--- src/rtl/mac_feeder_if.sv ---
// mac_feeder_if: operand stream in, MAC operand/result bus, result stream out.
// master = producer/MAC/consumer side, slave = mac_feeder.
interface mac_feeder_if #(
  parameter int DW = 32
);
  logic          start;
  logic [DW-1:0] bias;
  logic          inValid;
  logic          inReady;
  logic [DW-1:0] inData;
  logic [DW-1:0] inWeight;
  logic [DW-1:0] macData;
  logic [DW-1:0] macWeight;
  logic [DW-1:0] macSum;
  logic [DW-1:0] macResult;
  logic          outValid;
  logic [DW-1:0] outResult;
  logic          outReady;
  logic          busy;

  modport master (
    output start,
    output bias,
    output inValid,
    output inData,
    output inWeight,
    output macResult,
    output outReady,
    input  inReady,
    input  macData,
    input  macWeight,
    input  macSum,
    input  outValid,
    input  outResult,
    input  busy
  );

  modport slave (
    input  start,
    input  bias,
    input  inValid,
    input  inData,
    input  inWeight,
    input  macResult,
    input  outReady,
    output inReady,
    output macData,
    output macWeight,
    output macSum,
    output outValid,
    output outResult,
    output busy
  );
endinterface

--- src/rtl/mac_feeder.sv ---
// mac_feeder: sequences KERNEL_SIZE data/weight pairs through an external
// MAC, feeding the running sum back; ports: clk, multAddRst, bus (slave).
module mac_feeder #(
  parameter int DATA_WIDTH  = 32,
  parameter int KERNEL_SIZE = 9,
  parameter int MAC_LATENCY = 4
) (
  input  logic        clk,
  input  logic        multAddRst,
  mac_feeder_if.slave bus
);

  localparam int CW = $clog2(KERNEL_SIZE) + 1;
  localparam logic [CW-1:0] LAST = CW'(KERNEL_SIZE - 1);
  localparam logic [CW-1:0] ONE  = CW'(1);
  localparam logic [3:0]    WLAT = 4'(MAC_LATENCY - 1);

  typedef logic [DATA_WIDTH-1:0] word_t;

  typedef enum logic [1:0] {
    IDLE,
    LOAD,
    WAIT,
    DONE
  } state_t;

  state_t        state_q, state_d;
  word_t         acc_q, acc_d;
  word_t         dat_q, dat_d;
  word_t         wgt_q, wgt_d;
  word_t         sum_q, sum_d;
  word_t         res_q, res_d;
  logic [CW-1:0] elem_q, elem_d;
  logic [3:0]    wait_q, wait_d;
  logic          vld_q, vld_d;

  always_ff @(posedge clk or posedge multAddRst) begin
    if (multAddRst) begin
      state_q <= IDLE;
      acc_q   <= '0;
      dat_q   <= '0;
      wgt_q   <= '0;
      sum_q   <= '0;
      res_q   <= '0;
      elem_q  <= '0;
      wait_q  <= '0;
      vld_q   <= 1'b0;
    end else begin
      state_q <= state_d;
      acc_q   <= acc_d;
      dat_q   <= dat_d;
      wgt_q   <= wgt_d;
      sum_q   <= sum_d;
      res_q   <= res_d;
      elem_q  <= elem_d;
      wait_q  <= wait_d;
      vld_q   <= vld_d;
    end
  end

  always_comb begin
    state_d = state_q;
    acc_d   = acc_q;
    dat_d   = dat_q;
    wgt_d   = wgt_q;
    sum_d   = sum_q;
    res_d   = res_q;
    elem_d  = elem_q;
    wait_d  = wait_q;
    vld_d   = vld_q;
    unique case (state_q)
      IDLE: begin
        if (bus.start) begin
          acc_d   = bus.bias;
          elem_d  = '0;
          state_d = LOAD;
        end
      end
      LOAD: begin
        // inReady is 1 for the whole state
        if (bus.inValid) begin
          dat_d   = bus.inData;
          wgt_d   = bus.inWeight;
          sum_d   = acc_q;
          wait_d  = WLAT;
          state_d = WAIT;
        end
      end
      WAIT: begin
        if (wait_q == 4'd0) begin
          // MAC output is valid on this edge
          acc_d = bus.macResult;
          if (elem_q == LAST) begin
            res_d   = bus.macResult;
            vld_d   = 1'b1;
            state_d = DONE;
          end else begin
            elem_d  = elem_q + ONE;
            state_d = LOAD;
          end
        end else begin
          wait_d = wait_q - 4'd1;
        end
      end
      DONE: begin
        if (bus.outReady) begin
          vld_d   = 1'b0;
          state_d = IDLE;
        end
      end
      default: state_d = IDLE;
    endcase
  end

  assign bus.inReady   = (state_q == LOAD);
  assign bus.busy      = (state_q != IDLE);
  assign bus.macData   = dat_q;
  assign bus.macWeight = wgt_q;
  assign bus.macSum    = sum_q;
  assign bus.outValid  = vld_q;
  assign bus.outResult = res_q;

endmodule

--- src/flat_wrapper.sv ---
// flat-port wrapper written by rule: the top's interface ports become plain ports
module mac_feeder_flat 
#(
  parameter int DATA_WIDTH  = 32,
  parameter int KERNEL_SIZE = 9,
  parameter int MAC_LATENCY = 4
)
  (clk, multAddRst, bus_start, bus_bias, bus_inValid, bus_inData, bus_inWeight, bus_macResult, bus_outReady, bus_inReady, bus_macData, bus_macWeight, bus_macSum, bus_outValid, bus_outResult, bus_busy);
  mac_feeder_if #(.DW((32))) bus_i ();
  input  logic clk;
  input  logic multAddRst;
  input wire logic [$bits(bus_i.start)-1:0] bus_start;
  input wire logic [$bits(bus_i.bias)-1:0] bus_bias;
  input wire logic [$bits(bus_i.inValid)-1:0] bus_inValid;
  input wire logic [$bits(bus_i.inData)-1:0] bus_inData;
  input wire logic [$bits(bus_i.inWeight)-1:0] bus_inWeight;
  input wire logic [$bits(bus_i.macResult)-1:0] bus_macResult;
  input wire logic [$bits(bus_i.outReady)-1:0] bus_outReady;
  output wire logic [$bits(bus_i.inReady)-1:0] bus_inReady;
  output wire logic [$bits(bus_i.macData)-1:0] bus_macData;
  output wire logic [$bits(bus_i.macWeight)-1:0] bus_macWeight;
  output wire logic [$bits(bus_i.macSum)-1:0] bus_macSum;
  output wire logic [$bits(bus_i.outValid)-1:0] bus_outValid;
  output wire logic [$bits(bus_i.outResult)-1:0] bus_outResult;
  output wire logic [$bits(bus_i.busy)-1:0] bus_busy;
  assign bus_i.start = bus_start;
  assign bus_i.bias = bus_bias;
  assign bus_i.inValid = bus_inValid;
  assign bus_i.inData = bus_inData;
  assign bus_i.inWeight = bus_inWeight;
  assign bus_i.macResult = bus_macResult;
  assign bus_i.outReady = bus_outReady;
  assign bus_inReady = bus_i.inReady;
  assign bus_macData = bus_i.macData;
  assign bus_macWeight = bus_i.macWeight;
  assign bus_macSum = bus_i.macSum;
  assign bus_outValid = bus_i.outValid;
  assign bus_outResult = bus_i.outResult;
  assign bus_busy = bus_i.busy;
  mac_feeder #(.DATA_WIDTH(DATA_WIDTH), .KERNEL_SIZE(KERNEL_SIZE), .MAC_LATENCY(MAC_LATENCY)) u_core (.clk(clk), .multAddRst(multAddRst), .bus(bus_i));
endmodule
--- config.mk ---
export PLATFORM = ihp-sg13g2
export DESIGN_NAME = mac_feeder_flat
export DESIGN_NICKNAME = d
export VERILOG_FILES = /design/src/rtl/mac_feeder_if.sv /design/src/rtl/mac_feeder.sv /design/src/flat_wrapper.sv
export SDC_FILE = /design/constraint.sdc
export NUM_CORES = 1
export LEC_CHECK = 0
export CAP_MARGIN = 20
export CORE_MARGIN = 20
export CORE_UTILIZATION = 45
export CTS_CLUSTER_SIZE = 7
export DETAILED_ROUTE_END_ITERATION = 8
export DONT_BUFFER_PORTS = 1
export HOLD_SLACK_MARGIN = 0.15
export PLACE_DENSITY = 0.64
export REMOVE_ABC_BUFFERS = 1
export SLEW_MARGIN = 20
export SYNTH_ARGS = -nofsm -noshare
export SYNTH_HDL_FRONTEND = slang
export SYNTH_SLANG_ARGS = --single-unit
--- constraint.sdc ---
create_clock -name clk -period 4.8 [get_ports clk]
set_input_delay 1.2 -clock clk [delete_from_list [all_inputs] [get_ports clk]]
set_output_delay 1.2 -clock clk [all_outputs]
set_load 0.01 [all_outputs]
==> flow_summary_export.csv, run 1 <==
group,metric,value,unit
cts,clock-sinks,172,
route,ant_nets,0,
timing,fin_skew,0.00720,ns
yosys,ys_types,31,
flow_run,cap_violations,0,
cts,path_clk_slew,0.03,ns
timing,finalSetupViolCount,0,
setup_path,cp-end-kind,"register",
timing,max_freq,458,MHz
route,vias_per_cell,6.68,
power,p_per_area,355,nW/um^2
timing,min_period,2.19,ns
cts,cts_resized,0,
placed_design,dpl.hpwl,21.1,mm
timing,setup_tns,0,ns
cts,cts_setup_buffers,0,
final_layout,layout_commonest_cell,"dfrbpq_1",
timing,rsz0062_at_grt,"false",
cts,cts_buffers,49,
global_route,grt_pass1_vias,4689,
timing,drv_fanout,1,
global_route,antenna_found_initial,0,
cts,clk_latency,0.37,ns
timing,hold_viol,0,
route,wire_per_inst,40.2,um
yosys,synthCells,564,
floorplanning,fp.dieH,209,um
worst_hold_path,min_path_cells,2,
yosys,synthFlopType,"dfrbpq_1",
floorplanning,dieArea,43700,um^2
yosys,ys_seq_elements,172,
cts,cts_buffer_depth,3,
global_route,gr-total-overflow,0,
route,vias,4384,
timing,report.final.slew_viol_count,0,
setup_path,worstPathArrival,2.43,ns
floorplanning,io_pins,264,
yosys,ys_warn_count,1,
status,status,"finished, violations left",
route,routed_wl,26.3,mm
yosys,synth_top_area_share,65.5,%
setup_path,cp-start-kind,"primary input",
timing,period_share,45.5,%
yosys,yosys.area.top_type,"dfrbpq_1",
final_layout,area_delta_synth_final,12.3,%
yosys,avgSynthCellArea,22.8,um^2
yosys,netlist_area,12900,um^2
status,violations,"max-fanout violations",
floorplanning,taps,0,
final_layout,final_nets,779,
cts,cts-root-buf,"buf_8",
final_layout,post-route-util,51.6,%
power,peakVddDrop,0.00203,V
final_layout,num_antenna_cells,0,
floorplanning,start_util,45.9,%
setup_path,path_max_fanout,8,
placed_design,gp_congestion,0.630,
route,firstDrtPassIters,4,
timing,worst_pin_slew,0.390,ns
yosys,ys_seq_area_share,65.5,%
power,p_leak,0.952,uW
setup_path,required,5.04,ns
timing,timing.slew.headroom,84.4,%
cts,holdBufCountCts,0,
placed_design,io_buffers,0,
global_route,grt.total_usage,7.92,%
final_layout,drive_gt1_share,8.54,%
global_route,grt_max_degree,17,
floorplanning,die_x,209,um
floorplanning,core,28000,um^2
cts,cts-htree-levels,5,
setup_path,critPathKind,"in2reg",
global_route,grt_pass1_wl,38.7,mm
route,dr.first_iter.drc_count,158,
yosys,synth_area_leaders,"dfrbpq_1, mux2_1, a221oi_1",
floorplanning,num_rows,44,
worst_hold_path,hold_path_class,"reg2reg",
route,drcViolationCount,0,
setup_path,r2r_cells,6,
final_layout,layout_common_cells,"dfrbpq_1, mux2_1, inv_1",
cts,cts_tree,"built",
## report_power, final
part / internal (uW) / switching (uW)
Sequential: 2700 / 332
Clock: 995 / 458
Combinational: 317 / 332
## final timing paths
path | from | end | slack (ns)
min in group asynchronous | multAddRst | u_core.bus.macData[4]$_DFFE_PP0P_ | 1.07
hold reg to reg | u_core.acc_q[28]$_DFFE_PP0P_ | u_core.bus.macSum[28]$_DFFE_PP0P_ | 0.30
max in group asynchronous | multAddRst | u_core.bus.outResult[3]$_DFFE_PP0P_ | 2.74
setup reg to reg | u_core.elem_q[3]$_DFFE_PP0P_ | u_core.bus.outResult[25]$_DFFE_PP0P_ | 2.86
hold / removal | u_core.acc_q[28]$_DFFE_PP0P_ | u_core.bus.macSum[28]$_DFFE_PP0P_ | 0.30
setup / recovery | bus_inValid | u_core.bus.macData[17]$_DFFE_PP0P_ | 2.61
## synthesized netlist by cell type, types with 6 or more instances
master and count:
a221oi_1 32, buf_1 16, buf_2 6, buf_4 7
buf_8 9, dfrbpq_1 172, inv_1 69, mux2_1 96
nand2_1 38, nand2b_1 6, nor2_1 34, o21ai_1 44
## layer usage
metal	part of all wire, %	global-route usage (%)	vias to the layer above	wire length, um
Metal5	0	0	-	0
Metal4	0.58	0.0403	0	153
Metal1	-	-	2234	-
Metal2	49	17.6	2100	12900
Metal3	50	14.4	50	13300
## critical path, cell delays in order
cell	delay, ns
nand3b_1	0.08
buf_1	0.18
buf_1	0.17
buf_1	0.15
buf_1	0.19
buf_1	0.25
mux2_1	0.21
## cell type report
class | instances | area (um^2)
fill | 1477 | 13600
timing repair buffer | 69 | 501
inverter | 69 | 376
sequential | 172 | 8430
clock inverter | 12 | 65.3
clock buffer | 49 | 1500
multi-input combinational | 285 | 3580
## through the flow
| step | setup slack (ns) | hold slack [ns] | total power, uW | area [um^2] | instances |
|---|---|---|---|---|---|
| after floorplan | -0.272 | 0.279 | 3520 | 12400 | 526 |
| after global placement | 2.29 | 0.288 | 3670 | 12900 | 595 |
| after detailed placement | 2.22 | 0.289 | 3700 | 12900 | 595 |
| after CTS | 2.63 | 0.291 | 5160 | 14400 | 656 |
| after global routing | 2.54 | 0.315 | 5340 | 14400 | 656 |
| final | 2.61 | 0.301 | 5130 | 14400 | 656 |
## state kept, by name (all words and copies together) (netlist names)
register,flops
u_core.acc_q,32
u_core.bus.macData,32
u_core.bus.macSum,32
u_core.bus.macWeight,32
u_core.bus.outResult,32
u_core.elem_q,5
u_core.wait_q,4
u_core.state_q,2
u_core.bus.outValid,1
## logic make-up after synthesis
logic type / share of synthesized area (%)
muxes: 13.5
buffers and inverters: 6.69
DFF: 65.5
and+or+nand+nor: 6.83
AOI/OAI and AO/OA: 7.45
Note: power is estimated with default switching activity, not from simulation.
==> run 2: changes to the inputs <==
--- a/config.mk
+++ b/config.mk
@@ -5,6 +5,7 @@
 export SDC_FILE = /design/constraint.sdc
 export NUM_CORES = 1
 export LEC_CHECK = 0
+export ABC_AREA = 1
 export CAP_MARGIN = 20
 export CORE_MARGIN = 20
 export CORE_UTILIZATION = 45
@@ -12,7 +13,7 @@
 export DETAILED_ROUTE_END_ITERATION = 8
 export DONT_BUFFER_PORTS = 1
 export HOLD_SLACK_MARGIN = 0.15
-export PLACE_DENSITY = 0.64
+export PLACE_DENSITY = 0.66
 export REMOVE_ABC_BUFFERS = 1
 export SLEW_MARGIN = 20
 export SYNTH_ARGS = -nofsm -noshare
==> constraint.sdc (replaced) <==
create_clock -name clk -period 1.87 [get_ports clk]
set_input_delay 0.4675 -clock clk [delete_from_list [all_inputs] [get_ports clk]]
set_output_delay 0.4675 -clock clk [all_outputs]
set_load 0.01 [all_outputs]
==> run 2 against run 1 <==
Power grew to 2.7 times the previous value. Register-to-register slack worse by 2.6 ns. Final area is 2.9% higher. Final cell count is 10% higher. Utilization is 1.0 points higher. Area after synthesis is 1.5% higher. Die area is 1.2% higher. Synthesized cell count is 8.2% higher. Count of clock-buffer cells in the layout stayed put. Global-route usage hardly changed. Non-clock buffer count is 17 higher. Flip-flop and latch count stayed put. The flow still finishes with violations (max-fanout violations).
==> flow_summary_export.csv, run 2 <==
group,metric,value,unit
yosys,ys_seq_elements,172,
route,dr.first_iter.drc_count,223,
yosys,synth_comb_area_leader,"multiplexers",
power,p_per_area,923,nW/um^2
timing,worst_pin_slew,0.391,ns
route,drcViolationCount,0,
yosys,synth_xor_area_share,0.222,%
placed_design,gp_congestion,0.608,
timing,finalSetupViolCount,0,
route,vias_per_cell,6.39,
timing,fin_skew,0.0210,ns
timing,hold_viol,0,
yosys,synth_area_leaders,"dfrbpq_1, mux2_1, o21ai_1",
power,switching_power,3160,uW
floorplanning,fp.dieH,210,um
final_layout,final_nets,847,
yosys,yosysMostFrequentCell,"dfrbpq_1",
final_layout,layout_commonest_cell,"dfrbpq_1",
setup_path,path_max_fanout,8,
cts,clock-sinks,172,
route,metal2_length,12.6,mm
route,vias,4626,
yosys,avgSynthCellArea,21.4,um^2
final_layout,num_antenna_cells,0,
final_layout,fillers,1482,
yosys,ys_warn_count,1,
placed_design,dpl.hpwl,21.7,mm
timing,rsz0062_at_grt,"false",
global_route,grt.total_usage,7.93,%
setup_path,required,2.11,ns
status,status,"finished, violations left",
route,metal4RoutedLength,188,um
timing,drv_fanout,1,
global_route,gr-total-overflow,0,
cts,path_clk_slew,0.03,ns
timing,report.final.slew_viol_count,0,
route,routed_wl,26.9,mm
status,violations,"max-fanout violations",
cts,cts_buffer_depth,3,
timing,finalWorstSetupSlack,0.281,ns
floorplanning,taps,0,
power,p_int,10600,uW
yosys,synthFlopType,"dfrbpq_1",
power,peakVddDrop,0.00831,V
yosys,synthCells,610,
global_route,grt_pass1_vias,4890,
yosys,yosys.area_share.simple,8.59,%
final_layout,area_delta_synth_final,13.8,%
timing,setup_tns,0,ns
global_route,antenna_found_initial,0,
yosys,yosys.area.top_type,"dfrbpq_1",
yosys,ys_types,21,
cts,cts-root-buf,"buf_8",
floorplanning,dieArea,44200,um^2
cts,cts_buffers,49,
timing,timing.slew.headroom,84.4,%
floorplanning,io_pins,264,
yosys,ys_seq_area_share,64.5,%
final_layout,multi_input_area,3900,um^2
cts,cts-htree-levels,5,
power,pwr-share-clk,27.3,%
placed_design,io_buffers,0,
power,switching_share,23.0,%
timing,period_share,85.0,%
floorplanning,die_x,210,um
route,ant_nets,0,
setup_path,cp-start-kind,"register",
power,p_comb_share,15.8,%
global_route,grt_max_degree,17,
route,maxUsedRoutingLayer,"Metal4",
cts,cts_tree,"built",
yosys,netlist_area,13100,um^2
setup_path,cp-end-kind,"register",
floorplanning,num_rows,44,
cts,clk_latency,0.38,ns
yosys,synth_mux_area_share,13.3,%
yosys,synth-compound-area-share,7.67,%
floorplanning,start_util,46.2,%
final_layout,layout_common_cells,"dfrbpq_1, nand2_1, o21ai_1",
yosys,synth_common_cells,"dfrbpq_1, nand2_1, o21ai_1, mux2_1, inv_1",
yosys,synth_top_area_share,64.5,%
timing,min_period,1.59,ns
setup_path,rrSetupSlack,0.28,ns
timing,holdWs,0.222,ns
placed_design,place_ws,0.253,ns
power,p_leak,0.953,uW
setup_path,critPathKind,"reg2reg",
timing,max_freq,629,MHz
route,firstDrtPassIters,4,
cts,cts_setup_buffers,0,
final_layout,seqCellArea,8430,um^2
setup_path,worstPathArrival,1.83,ns
final_layout,drive_gt1_share,9.94,%
route,wire_per_inst,37.1,um
route,wl_metal3,14.1,mm
worst_hold_path,hold_path_class,"in2reg",
global_route,grt_pass1_wl,39.3,mm
flow_run,cap_violations,0,
floorplanning,core,28300,um^2
power,p_seq_share,56.9,%
## run 2: changes by cell type after synthesis, sizes merged, moves of 20 or more
cell,delta
a221oi,-32
inv,-20
nand2,+84
nor2,-22
o21ai,+60
## run 2: cell families after synthesis
group           count (synthesis)
mux                            96
buf+inv                        82
flops                         172
simple gates                  148
compound gates                110
xor+xnor                        2
## run 2: worst max-delay path: stages (launching register included)
cell	delay (ns)
dfrbpq_1	0.24
inv_2	0.07
nor2_1	0.20
nand2_1	0.41
buf_4	0.19
buf_1	0.17
mux2_1	0.18
## run 2: power by group through the flow
stage	registers [uW]	logic [uW]	clock network (uW)
6_report	7800	2170	3740
5_1_grt	7930	2420	3960
4_1_cts	7840	2180	3770
3_5_place_dp	7870	2160	0
3_3_place_gp	7870	2040	0
2_1_floorplan	7530	1950	0
## run 2: timing repair
| item | CTS | global route |
|---|---|---|
| hold buffers | 0 | 0 |
| setup endpoints to repair | 0 | 2 |
| resized for setup | 0 | 1 |
| hold endpoints to repair | 0 | 0 |
## run 2: layer usage
| metal | vias to the layer above | GRT usage (%) |
|---|---|---|
| Metal1 | 2395 | - |
| Metal2 | 2190 | 17.0 |
| Metal4 | 0 | 0 |
| Metal3 | 41 | 14.8 |
| Metal5 | - | 0 |
## run 2: stage by stage
step | power [uW] | utilization (%) | std cells | cell area (um^2)
detailed placement | 10000 | 47.0 | 663 | 13300
global placement | 9910 | 47.0 | 663 | 13300
CTS | 13800 | 52.6 | 724 | 14900
floorplan | 9490 | - | 577 | 12600
finish | 13700 | 52.6 | 724 | 14900
global route | 14300 | 52.6 | 724 | 14900
## run 2: area by class of cell
cell class	count	share of cell area (%)
multi-input combinational	356	26.2
inverter	49	1.81
sequential	172	56.7
clock buffer	49	10.1
clock inverter	12	0.440
timing repair buffer	86	4.71
## run 2: worst paths after layout
| check | startpoint | endpoint | depth (start not counted) |
|---|---|---|---|
| min in group asynchronous | multAddRst | u_core.bus.outResult[15]$_DFFE_PP0P_ | 2 |
| worst max-delay path | u_core.state_q[0]$_DFFE_PP0P_ | u_core.bus.macData[0]$_DFFE_PP0P_ | 6 |
| worst min-delay path | bus_macResult[12] | u_core.bus.outResult[12]$_DFFE_PP0P_ | 2 |
| max in group asynchronous | multAddRst | u_core.bus.macWeight[14]$_DFFE_PP0P_ | 3 |
| worst max register to register | u_core.state_q[0]$_DFFE_PP0P_ | u_core.bus.macData[0]$_DFFE_PP0P_ | 6 |
| worst min register to register | u_core.wait_q[3]$_DFFE_PP0P_ | u_core.wait_q[3]$_DFFE_PP0P_ | 2 |
